`src/rtl/servo_frame_tx_ctrl.sv`:
```
// Bus-servo MOVE_TIME_WRITE frame sequencer feeding a UART byte transmitter.
// Define SERVO_CHECKSUM_EN to append the trailing checksum byte (10-byte frame instead of 9).
module servo_frame_tx_ctrl #(
    parameter logic [7:0]  CMD        = 8'd1,
    parameter logic [7:0]  LEN        = 8'd7,
    parameter logic [15:0] POS_MAX    = 16'd1000,
    parameter logic [15:0] TIME_MAX   = 16'd30000,
    parameter logic [15:0] TX_TIMEOUT = 16'd8000
) (
    input  logic        clk,
    input  logic        rst_n,
    input  logic        iStart,
    input  logic [7:0]  iId,
    input  logic [15:0] iPos,
    input  logic [15:0] iTime,
    output logic        oBusy,
    output logic        oDone,
    output logic        oErr,
    output logic        oTxCall,
    output logic [7:0]  oTxData,
    input  logic        iTxDone
);

    typedef enum logic [2:0] {IDLE, LOAD, CALL, GAP, DONE, ERR} state_t;

`ifdef SERVO_CHECKSUM_EN
    localparam logic [3:0] LAST_IDX = 4'd9;
`else
    localparam logic [3:0] LAST_IDX = 4'd8;
`endif

    state_t      r_state, w_state_nxt;
    logic [7:0]  r_id;
    logic [15:0] r_pos, r_time;
    logic [3:0]  r_idx, w_idx_nxt;
    logic [15:0] r_cnt, w_cnt_nxt;
    logic        r_busy, r_done, r_err, r_tx_call;
    logic [7:0]  r_tx_data;
    logic [7:0]  w_byte_nxt, w_csum;

    function automatic logic [7:0] frame_byte(input logic [3:0] idx, input logic [7:0] id,
                                              input logic [15:0] pos, input logic [15:0] tm,
                                              input logic [7:0] csum);
        logic [7:0] b;
        case (idx)
            4'd0, 4'd1: b = 8'h55;
            4'd2:       b = id;
            4'd3:       b = LEN;
            4'd4:       b = CMD;
            4'd5:       b = pos[7:0];
            4'd6:       b = pos[15:8];
            4'd7:       b = tm[7:0];
            4'd8:       b = tm[15:8];
            4'd9:       b = csum;
            default:    b = 8'h00;
        endcase
        return b;
    endfunction

`ifdef SERVO_CHECKSUM_EN
    logic [7:0] r_sum, w_sum_nxt;
`endif

    always_comb begin
        w_state_nxt = r_state;
        w_idx_nxt   = r_idx;
        w_cnt_nxt   = '0;
`ifdef SERVO_CHECKSUM_EN
        w_sum_nxt   = r_sum;
`endif
        case (r_state)
            IDLE: if (iStart) w_state_nxt = LOAD;
            LOAD: begin
                w_idx_nxt = '0;
`ifdef SERVO_CHECKSUM_EN
                w_sum_nxt = '0;
`endif
                w_state_nxt = CALL;
            end
            CALL: begin
                if (iTxDone) begin
                    w_state_nxt = GAP;
                end else if (r_cnt == TX_TIMEOUT - 16'd1) begin
                    w_state_nxt = ERR;
                end else begin
                    w_cnt_nxt = r_cnt + 16'd1;
                end
            end
            GAP: begin
                w_idx_nxt = r_idx + 4'd1;
`ifdef SERVO_CHECKSUM_EN
                // Only ID through time[15:8] contribute to the checksum.
                if (r_idx >= 4'd2 && r_idx <= 4'd8)
                    w_sum_nxt = r_sum + frame_byte(r_idx, r_id, r_pos, r_time, 8'h00);
`endif
                w_state_nxt = (r_idx == LAST_IDX) ? DONE : CALL;
            end
            DONE:    w_state_nxt = IDLE;
            ERR:     w_state_nxt = IDLE;
            default: w_state_nxt = IDLE;
        endcase
    end

`ifdef SERVO_CHECKSUM_EN
    assign w_csum = ~w_sum_nxt;
`else
    assign w_csum = 8'h00;
`endif
    assign w_byte_nxt = frame_byte(w_idx_nxt, r_id, r_pos, r_time, w_csum);

    // Outputs are registered from the next state so they line up with the state they describe.
    always_ff @(posedge clk or negedge rst_n) begin
        if (!rst_n) begin
            r_state   <= IDLE;
            r_id      <= '0;
            r_pos     <= '0;
            r_time    <= '0;
            r_idx     <= '0;
            r_cnt     <= '0;
            r_busy    <= 1'b0;
            r_done    <= 1'b0;
            r_err     <= 1'b0;
            r_tx_call <= 1'b0;
            r_tx_data <= 8'h00;
        end else begin
            r_state   <= w_state_nxt;
            r_idx     <= w_idx_nxt;
            r_cnt     <= w_cnt_nxt;
            r_busy    <= (w_state_nxt != IDLE);
            r_done    <= (w_state_nxt == DONE);
            r_err     <= (w_state_nxt == ERR);
            r_tx_call <= (w_state_nxt == CALL);
            r_tx_data <= (w_state_nxt == CALL) ? w_byte_nxt : 8'h00;
            if (r_state == IDLE && iStart) begin
                r_id   <= iId;
                r_pos  <= (iPos > POS_MAX) ? POS_MAX : iPos;
                r_time <= (iTime > TIME_MAX) ? TIME_MAX : iTime;
            end
        end
    end

`ifdef SERVO_CHECKSUM_EN
    always_ff @(posedge clk or negedge rst_n) begin
        if (!rst_n) r_sum <= '0;
        else        r_sum <= w_sum_nxt;
    end
`endif

    assign oBusy   = r_busy;
    assign oDone   = r_done;
    assign oErr    = r_err;
    assign oTxCall = r_tx_call;
    assign oTxData = r_tx_data;

endmodule

```
`config.mk`:
```
export PLATFORM = asap7
export DESIGN_NAME = servo_frame_tx_ctrl
export DESIGN_NICKNAME = d
export VERILOG_FILES = /design/src/rtl/servo_frame_tx_ctrl.sv
export SDC_FILE = /design/constraint.sdc
export NUM_CORES = 1
export LEC_CHECK = 0
export ABC_AREA = 1
export BUFFER_PORTS_ARGS = -buffer_cell BUFx3_ASAP7_75t_R
export CAP_MARGIN = 20
export CORE_MARGIN = 1
export CORE_UTILIZATION = 45
export CORNER = WC
export CTS_CLUSTER_DIAMETER = 25
export DETAILED_ROUTE_END_ITERATION = 8
export GPL_TIMING_DRIVEN = 0
export PLACE_DENSITY = 0.77
export SKIP_CTS_REPAIR_TIMING = 1
export SLEW_MARGIN = 5
export SYNTH_ARGS = -nofsm -noshare
export SYNTH_HDL_FRONTEND = slang
export SYNTH_SLANG_ARGS = --single-unit
```
`constraint.sdc`:
```
# times in ps, capacitances in fF
create_clock -name clk -period 990 [get_ports clk]
set_clock_uncertainty 10 [all_clocks]
set_input_delay 148.5 -clock clk [delete_from_list [all_inputs] [get_ports clk]]
set_output_delay 148.5 -clock clk [all_outputs]
set_load 1 [all_outputs]
```
## Word-level counts from Yosys, hierarchy flattened

Cells that the tools add are included.

| operators by class | value |
|---|---|
| add/sub/neg operators | 2 |
| magnitude comparators | 2 |
| equality and inequality tests | 16 |
| muxes and demuxes | 13 |
| reduce and logical (&&, ||, !) cells | 5 |

Operator list:

| kind | count |
|---|---|
| $mux W16 | 5 |
| $pmux W8 S8 | 1 |
| $add A16 B1 Y16 const B | 1 |
| $eq A16 B13 Y1 const B | 1 |
| $eq A4 B3 Y1 const B | 4 |
| $gt A16 B10 Y1 const B | 1 |
| $gt A16 B15 Y1 const B | 1 |
| $mux W3 | 4 |
| $pmux W3 S4 | 1 |
| $eq A3 B2 Y1 const B | 3 |
| $eq A4 B2 Y1 const B | 2 |
| $eq A4 B4 Y1 const B | 2 |
| $mux W8 | 1 |
| $pmux W4 S2 | 1 |
| $eq A3 B3 Y1 const B | 2 |
| $add A4 B1 Y4 const B | 1 |
| $eq A4 B1 Y1 const B | 1 |
| $logic_not A4 Y1 | 1 |
| $eq A3 B1 Y1 const B | 1 |
| $logic_not A3 Y1 | 1 |
| $reduce_bool A3 Y1 | 1 |
| $reduce_or A2 Y1 | 1 |
| $logic_and A1 B1 Y1 | 1 |

| storage, ports and cells | value |
|---|---|
| register bits after elaboration | 75 |
| bits of input ports | 44 |
| output and inout bits | 12 |
| word-level logic and storage cells | 49 |

## Longest topological paths before layout

Gate-level depths: netlist (run 1).

| logic depth | value |
|---|---|
| depth in word-level cells | 6 |
| gate-level depth with buffers | 10 |

## Worst setup path after synthesis (run 1)

No wires, ideal clock.

| timing | value |
|---|---|
| path kind | register -> register |
| start | register r_cnt[0] |
| end | register r_tx_data[0], in the netlist oTxData[0] |
| arrival | 409.8 ps |
| slack | 529.1 ps |
| stages on the path, launching flop included | 10 |
| clock period less this slack | 460.9 ps |
| cell sequence | DFFASRHQNx1 -> NOR2x1 -> NAND2x2 -> NOR2x1 -> NAND2x1 -> NOR2x1 -> NAND2x1 -> AND2x2 -> OAI21x1 -> AOI21x1 |

| on the way | value |
|---|---|
| cells in the longest elaborated chain, start to end | 6 |

RTL lines:

| item | RTL line | text |
|---|---|---|
| start: declaration | 36 | `logic [15:0] r_cnt, w_cnt_nxt;` |
| start signal: assignment | 128 | `r_cnt <= w_cnt_nxt;` |
| $eq A16 B13 Y1 | 83 | `end else if (r_cnt == TX_TIMEOUT - 16'd1) begin` |
| $mux W3 | 83 |  |
| $mux W3 | 81 | `if (iTxDone) begin` |
| $pmux W3 S4 | 71 | `case (r_state)` |
| $eq A3 B2 Y1 | 133 | `r_tx_data <= (w_state_nxt == CALL) ? w_byte_nxt : 8'h00;` |
| $mux W8 | 133 |  |
| end signal: assignment | 133 |  |
| end: declaration | 38 | `logic [7:0] r_tx_data;` |

Every way passes these cells.
A chain may end at the register's enable or synchronous reset.

## Worst setup path after layout (run 1)

| timing | value |
|---|---|
| start | register r_cnt[0] |
| end | register r_tx_data[2], in the netlist oTxData[2] |

The elaborated chain is that of the path after synthesis.

==> run_results.csv, run 1 <==
group,metric,value,unit
worst_setup_path,crit_fanout,9,
sta,max_slew_margin,0.437,
logic_synthesis,ys_ff_latch,68,
placement,place_congestion,0.545,
worst_setup_path,reg2reg_depth,9,
routing,m4_length,90,um
floorplan,die_h,13.1,um
worst_setup_path,cp_data_required_time,1033,ps
worst_setup_path,worstSetupPathType,"register to register",
routing,first_pass_iters,4,
logic_synthesis,syn_avg_cell_area,0.137,um2
layout,num-nets-final,579,
power_and_ir_drop,leakage,651,nW
placement,io_buffer_count,55,
floorplan,die_w,13.1,um
logic_synthesis,synth-compound-area-share,0.168,
sta,period_share,0.522,
logic_synthesis,synth_fa_ha_area_frac,0,
status,outcome,"completed",
routing,ant_nets,0,
placement,placed_area,65.7,um2
routing,wirelength,1020,um
logic_synthesis,synth_comb_area_leader,"simple AND/OR/NAND/NOR gates",
grt,grt_pass1_vias,3709,
logic_synthesis,synth-xor-area-share,0.00583,
logic_synthesis,synthSimpleGateAreaFrac,0.274,
logic_synthesis,synth_seq_area_share,0.469,
floorplan,initial_core_util,0.462,
sta,final_hold_viol_count,0,
layout,fin_util,0.568,
clock_network,clockBufferDepth,2,
power_and_ir_drop,finalPower,0.263,mW
placement,dp_hpwl,830,um
layout,synthToLayoutAreaGrowth,22.9,%
clock_network,h-tree-depth,3,
logic_synthesis,async_flop_share,1.00,
routing,wl_per_cell,1.64,um
logic_synthesis,synthesis.area,55.0,um2
worst_setup_path,cp-start-kind,"register",
floorplan,ioPinCount,56,
routing,via_per_inst,6.01,
layout,stdcell_area,67.5,um2
clock_network,numCtsBuffers,9,
logic_synthesis,syn_inst,400,
worst_setup_path,cp-end-kind,"register",
clock_network,clock-root-buffer,"BUFx4",
sta,min_period,517,ps
routing,routed-via-count,3726,
sta,fin_setup_tns,0,ps
sta,fmax,1940,MHz
sta,tightest_slew,180,ps
clock_network,cts_tree,"done",
floorplan,die_area,170,um2
routing,drt-m2-wl,348,um
layout,final_cell_mix,"79 x INVx1, 68 x DFFASRHQNx1, 68 x TIEHIx1",
floorplan,rows,40,
worst_setup_path,cp.arrival,560,ps
grt,grt_pass1_wl,1710,um
layout,n_antenna_cell,0,
layout,final_common_cell,"INVx1",
power_and_ir_drop,vdd_drop_max,1.98,mV
logic_synthesis,yosys_warnings,1,
sta,final_max_slew_viol_count,0,
routing,drtIter0Drc,83,
sta,finalSetupViolCount,0,
layout,layout-drive-gt1-share,0.233,
logic_synthesis,yosysTopAreaCellShare,0.469,
logic_synthesis,synth_ff_type,"DFFASRHQNx1",
grt,grt_max_degree,29,
min_path,holdCritPathClass,"input port to async pin",
logic_synthesis,synthTopCellsByArea,"DFFASRHQNx1 47%, NOR2x1 7.8%, INVx1 6.3%",
floorplan,core-area,119,um2
power_and_ir_drop,power_density,3890,nW/um2
logic_synthesis,synth_top_cell_by_area,"DFFASRHQNx1",
grt,grt_usage,0.0791,
logic_synthesis,ys_types,29,
sta,rsz0062_at_grt,"no",
routing,drc,0,
job,max_cap_viol_count,0,
clock_network,path_clk_slew,34,ps
grt,grt_overflow,0,
routing,m3_length,538,um
clock_network,clk_latency,91,ps
clock_network,numClockSinks,68,
[registers in the layout, summed over array words and instances (netlist names)]
name and cells:
r_pos 10, r_state 3, r_id 8, oDone 1
oTxData 8, r_idx 4, r_cnt 16, oBusy 1
oTxCall 1, r_time 15, oErr 1
[layer usage]
| metal | up-vias | share of wire | global-route usage |
|---|---|---|---|
| M7 | - | 0 | 0 |
| M6 | 0 | 0 | 0 |
| M5 | 0 | 0.036 | 0.0295 |
| M4 | 39 | 0.089 | 0.0224 |
| M3 | 210 | 0.53 | 0.171 |
| M2 | 2016 | 0.34 | 0.163 |
| M1 | 1461 | - | - |
[area by class of cell]
cell class                 instances  area (um2)
multi-input combinational        238        24.6
clock buffer                      12        1.50
tie                               68        2.97
clock inverter                     4       0.350
buffer                            10       0.816
timing repair buffer              57        5.45
tap                               80        2.33
sequential                        68        25.8
fill                             637        51.4
inverter                          83        3.73
[power breakdown]
group          internal, mW  switching (mW)  total [mW]
registers            0.0799          0.0134      0.0934
clock network        0.0237          0.0233      0.0470
logic                0.0499          0.0720       0.122
total                 0.153           0.109       0.263
[cells by family after synthesis]
group / Yosys count
AOI/OAI and AO/OA: 83
buffers and inverters: 93
other: 1
DFF: 68
xor gates and xnor gates: 2
and+or+nand+nor: 153
[cells in the mapped netlist, types with 2 or more instances]
master,n
XOR2x2,2
NOR2x1,49
AOI21x1,22
BUFx2,8
INVx2,2
INVx1,79
OAI21x1,14
NOR3x1,5
NOR2x2,3
OR2x2,3
AND2x2,17
AOI22x1,12
NAND2x2,4
AND3x1,25
DFFASRHQNx1,68
OA21x2,9
AO21x1,25
NAND2x1,25
OR3x1,8
NAND3x1,11
[worst max-delay path, stage by stage (launching register included)]
cell	delay (ps)
DFFASRHQNx1	109
NOR2x1	39
NAND2x2	38
NOR2x1	42
NAND2x1	42
NOR2x1	28
NAND2x1	26
AND2x2	40
OAI21x1	61
AOI21x1	40
[per-stage QoR]
stage	hold slack [ps]	cells	setup WS [ps]
floorplan	69.1	467	529
global placement	72.2	602	488
detailed placement	73.0	604	478
CTS	42.1	620	473
global route	37.8	620	451
finish	43.6	620	473
[final timing paths]
| path | from | to | slack [ps] |
|---|---|---|---|
| setup reg to reg | r_cnt[0]$_DFF_PN0_ | oTxData[2]$_DFF_PN0_ | 473 |
| min in group clk | iId[7] | r_id[7]$_DFFE_PN0P_ | 71 |
| hold reg to reg | r_pos[3]$_DFFE_PN0P_ | r_pos[3]$_DFFE_PN0P_ | 74 |
| setup / recovery | r_cnt[0]$_DFF_PN0_ | oTxData[2]$_DFF_PN0_ | 473 |
| max in group asynchronous | rst_n | r_id[0]$_DFFE_PN0P_ | 792 |
| hold / removal | rst_n | r_cnt[5]$_DFF_PN0_ | 44 |
No activity file was read; power rests on OpenSTA's default activity.
==> inputs of run 2 (changes only) <==
Clock period 990 ps to 520 ps, I/O delays scaled along.
==> run_results.csv, run 2 (synthesis results as in run 1) <==
group,metric,value,unit
clock_network,h-tree-depth,3,
power_and_ir_drop,leakage,666,nW
grt,grt_overflow,0,
floorplan,core-area,119,um2
sta,period_share,0.953,
placement,dp_hpwl,830,um
grt,grt_pass1_vias,3709,
routing,via_per_inst,5.98,
clock_network,numCtsBuffers,9,
clock_network,clock-root-buffer,"BUFx4",
worst_setup_path,cp_data_required_time,568,ps
floorplan,die_w,13.1,um
sta,finalSetupViolCount,0,
layout,largest-register,"r_cnt",
sta,final_max_slew_viol_count,0,
sta,fmax,2020,MHz
sta,rsz0062_at_grt,"no",
power_and_ir_drop,power_frac_clock,0.176,
worst_setup_path,cp.arrival,544,ps
layout,multi_input_area,24.6,um2
power_and_ir_drop,switchingPower,0.209,mW
layout,final_common_cell,"INVx1",
placement,placed_cells,604,
routing,drc,0,
worst_setup_path,worstSetupPathType,"register to register",
layout,largest_reg_flops,16,
floorplan,ioPinCount,56,
routing,first_pass_iters,3,
power_and_ir_drop,sequentialPowerShare,0.350,
floorplan,die_h,13.1,um
floorplan,die_area,170,um2
sta,whs,7.73,ps
power_and_ir_drop,combPwrFrac,0.475,
sta,min_period,496,ps
status,outcome,"completed",
grt,grt_usage,0.0791,
power_and_ir_drop,vdd_drop_max,4.88,mV
clock_network,cts_tree,"done",
layout,layout.area.seq,25.8,um2
placement,io_buffer_count,55,
grt,grt_pass1_wl,1710,um
power_and_ir_drop,p_int,0.299,mW
placement,place_congestion,0.545,
layout,finalNonFillerCells,634,
grt,grt_max_degree,29,
layout,final_cell_mix,"79 x INVx1, 68 x DFFASRHQNx1, 68 x TIEHIx1",
min_path,holdCritPathClass,"input port to register",
job,max_cap_viol_count,0,
power_and_ir_drop,switching_share,0.411,
layout,reg.largest.list,"r_cnt x16, r_time x15, r_pos x10",
worst_setup_path,crit_fanout,9,
layout,layout-drive-gt1-share,0.253,
floorplan,rows,40,
worst_setup_path,cp-end-kind,"register",
sta,fin_setup_tns,0,ps
routing,ant_nets,0,
layout,num-nets-final,593,
power_and_ir_drop,power_density,7410,nW/um2
layout,synthToLayoutAreaGrowth,24.8,%
sta,max_slew_margin,0.597,
clock_network,clockBufferDepth,2,
routing,wirelength,1020,um
routing,routed-via-count,3794,
clock_network,clk_latency,90,ps
worst_setup_path,cp-start-kind,"register",
sta,tightest_slew,129,ps
sta,final_hold_viol_count,0,
layout,fill_cells,648,
clock_network,path_clk_slew,36,ps
clock_network,numClockSinks,68,
layout,n_antenna_cell,0,
routing,wl_per_cell,1.62,um
floorplan,initial_core_util,0.462,
routing,drtIter0Drc,74,
[run 2: layout make-up]
cell class,count,area share
tap,80,0.0340
tie,68,0.0433
sequential,68,0.376
timing repair buffer,71,0.0954
buffer,10,0.0119
clock inverter,4,0.00510
multi-input combinational,238,0.359
inverter,83,0.0544
clock buffer,12,0.0219
[run 2: path summary, 6_finish.rpt]
path                                      startpoint                     to  slack (ps)  cells past startpoint
worst max-delay path              r_cnt[0]$_DFF_PN0_   oTxData[2]$_DFF_PN0_          24                     10
worst min-delay path                        iTime[5]  r_time[5]$_DFFE_PN0P_           8                      3
worst max register to register    r_cnt[0]$_DFF_PN0_   oTxData[2]$_DFF_PN0_          24                     10
worst min register to register  r_pos[3]$_DFFE_PN0P_   r_pos[3]$_DFFE_PN0P_          74                      1
max in group asynchronous                      rst_n    r_id[0]$_DFFE_PN0P_         410                      4
min in group asynchronous                      rst_n   oTxData[4]$_DFF_PN0_          17                      3
[run 2: stage by stage]
| step | power [mW] | cell area (um2) | setup WS [ps] | utilization |
|---|---|---|---|---|
| final | 0.508 | 68.6 | 24.4 | 0.577 |
| after global routing | 0.530 | 68.6 | 1.67 | 0.577 |
| after CTS | 0.503 | 67.5 | 2.86 | 0.568 |
| after detailed placement | 0.414 | 65.7 | 8.45 | 0.552 |
| after global placement | 0.409 | 65.1 | 18.1 | 0.547 |
| after floorplan | 0.367 | 57.9 | 59.1 | - |
[run 2: metal layers]
| layer | routed length [um] | track usage | vias up |
|---|---|---|---|
| M1 | - | - | 1489 |
| M5 | 39 | 0.0295 | 0 |
| M7 | 0 | 0 | - |
| M2 | 351 | 0.163 | 2053 |
| M3 | 541 | 0.171 | 213 |
| M6 | 0 | 0 | 0 |
| M4 | 92 | 0.0224 | 39 |
[run 2: power by group through the flow]
stage | Clock, mW | Combinational, mW | Sequential (mW)
global route | 0.0951 | 0.255 | 0.180
CTS | 0.0909 | 0.234 | 0.178
global placement | 0 | 0.229 | 0.180
detailed placement | 0 | 0.233 | 0.180
floorplan | 0 | 0.190 | 0.177
finish | 0.0893 | 0.241 | 0.178
[run 2: critical path: stages (launching register included)]
cell and delay, ps:
DFFASRHQNx1 109, NOR2x1 39, NAND2x2 38, NOR2x1 42, NAND2x1 42, NOR2x1 28, NAND2x1 26, AND2x2 41
OAI21x1 18, BUFx6f 41, AOI21x1 25
==> inputs of run 3 (changes only) <==
==> constraint.sdc (replaced) <==
# times in ps, capacitances in fF
create_clock -name clk -period 520 [get_ports clk]
set_clock_uncertainty 10 [all_clocks]
set_input_delay 104 -clock clk [delete_from_list [all_inputs] [get_ports clk]]
set_output_delay 104 -clock clk [all_outputs]
set_load 1 [all_outputs]
==> run_results.csv, run 3 (synthesis results as in run 1) <==
group,metric,value,unit
routing,m3_length,540,um
worst_setup_path,cp.arrival,545,ps
layout,synthToLayoutAreaGrowth,23.7,%
placement,post-place-ws,8.45,ps
power_and_ir_drop,combPwrFrac,0.474,
floorplan,ioPinCount,56,
layout,final_cell_mix,"79 x INVx1, 68 x DFFASRHQNx1, 68 x TIEHIx1",
clock_network,clock-root-buffer,"BUFx4",
power_and_ir_drop,vdd_drop_max,4.87,mV
sta,finalSetupViolCount,0,
power_and_ir_drop,switching_share,0.412,
layout,largest-register,"r_cnt",
routing,wirelength,1020,um
layout,num-nets-final,584,
sta,rsz0062_at_grt,"no",
grt,grt_pass1_vias,3709,
grt,grt_overflow,0,
sta,max_slew_margin,0.596,
sta,tightest_slew,129,ps
sta,final_max_slew_viol_count,0,
placement,dp_hpwl,830,um
routing,first_pass_iters,3,
clock_network,clockBufferDepth,2,
floorplan,rows,40,
routing,wl_per_cell,1.63,um
clock_network,numCtsBuffers,9,
sta,final_hold_viol_count,0,
min_path,holdCritPathClass,"input port to async pin",
power_and_ir_drop,p_int,0.298,mW
placement,io_buffer_count,55,
floorplan,die_w,13.1,um
routing,drc,0,
power_and_ir_drop,power_density,7470,nW/um2
sta,fin_setup_tns,0,ps
worst_setup_path,r2r_setup_slack,23,ps
routing,routed-via-count,3773,
routing,drt-m2-wl,353,um
layout,n_antenna_cell,0,
sta,min_period,497,ps
clock_network,h-tree-depth,3,
clock_network,numClockSinks,68,
grt,grt_max_degree,29,
floorplan,die_h,13.1,um
routing,m4_length,88,um
sta,worst_slack,22.9,ps
clock_network,path_clk_slew,34,ps
grt,grt_usage,0.0791,
power_and_ir_drop,switchingPower,0.209,mW
floorplan,core-area,119,um2
power_and_ir_drop,sequentialPowerShare,0.350,
routing,ant_nets,0,
clock_network,cts_tree,"done",
worst_setup_path,crit_fanout,9,
routing,drtIter0Drc,67,
worst_setup_path,cp-start-kind,"register",
floorplan,die_area,170,um2
layout,layout-drive-gt1-share,0.240,
job,max_cap_viol_count,0,
layout,final_common_cell,"INVx1",
clock_network,clk_latency,90,ps
worst_setup_path,worstSetupPathType,"register to register",
layout,reg.largest.list,"r_cnt x16, r_time x15, r_pos x10",
floorplan,initial_core_util,0.462,
sta,period_share,0.956,
power_and_ir_drop,leakage,658,nW
worst_setup_path,cp-end-kind,"register",
grt,grt_pass1_wl,1710,um
sta,fmax,2010,MHz
layout,largest_reg_flops,16,
placement,place_congestion,0.545,
power_and_ir_drop,finalPower,0.508,mW
status,outcome,"completed",
routing,via_per_inst,6.04,
power_and_ir_drop,power_frac_clock,0.176,
worst_setup_path,cp_data_required_time,568,ps
[run 3: final cells by class]
class | instances | area, um2
fillers | 644 | 51.0
flip-flops and latches | 68 | 25.8
multi-input cells | 238 | 24.6
repair buffers | 62 | 5.89
inverters | 83 | 3.73
tie cells | 68 | 2.97
well taps | 80 | 2.33
clock buffers | 12 | 1.50
plain buffers | 10 | 0.816
clock inverters | 4 | 0.350
[run 3: power groups by stage]
stage / registers, mW / clock network, mW / logic, mW
floorplan: 0.177 / 0 / 0.190
global placement: 0.180 / 0 / 0.229
finish: 0.178 / 0.0893 / 0.241
detailed placement: 0.180 / 0 / 0.233
CTS: 0.178 / 0.0909 / 0.234
global route: 0.180 / 0.0951 / 0.254
[run 3: layer usage]
layer / share of wire / global-route usage / vias up
M1: - / - / 1471
M2: 0.35 / 0.163 / 2050
M7: 0 / 0 / -
M4: 0.086 / 0.0224 / 39
M6: 0 / 0 / 0
M5: 0.036 / 0.0295 / 0
M3: 0.53 / 0.171 / 213
[run 3: worst paths after layout]
path,endpoint,cells after the start,start
setup / recovery,oTxData[2]$_DFF_PN0_,10,r_cnt[0]$_DFF_PN0_
max in group asynchronous,r_id[0]$_DFFE_PN0P_,4,rst_n
hold / removal,r_cnt[3]$_DFF_PN0_,2,rst_n
min in group clk,r_id[7]$_DFFE_PN0P_,2,iId[7]
setup reg to reg,oTxData[2]$_DFF_PN0_,10,r_cnt[0]$_DFF_PN0_
hold reg to reg,r_pos[3]$_DFFE_PN0P_,1,r_pos[3]$_DFFE_PN0P_
[run 3: worst max-delay path: stages (launching register included)]
cell and delay [ps]:
DFFASRHQNx1 109, NOR2x1 39, NAND2x2 38, NOR2x1 42, NAND2x1 42, NOR2x1 28
NAND2x1 26, AND2x2 41, OAI21x1 18, BUFx6f 40, AOI21x1 26
[run 3: metrics by stage]
step | util | hold slack (ps) | std cells | instance area (um2)
6_report | 0.571 | 22.0 | 625 | 68.0
3_3_place_gp | 0.547 | 72.2 | 602 | 65.1
2_1_floorplan | - | 65.8 | 467 | 57.9
5_1_grt | 0.571 | 16.7 | 625 | 68.0
4_1_cts | 0.568 | -2.44 | 620 | 67.5
3_5_place_dp | 0.552 | 73.0 | 604 | 65.7
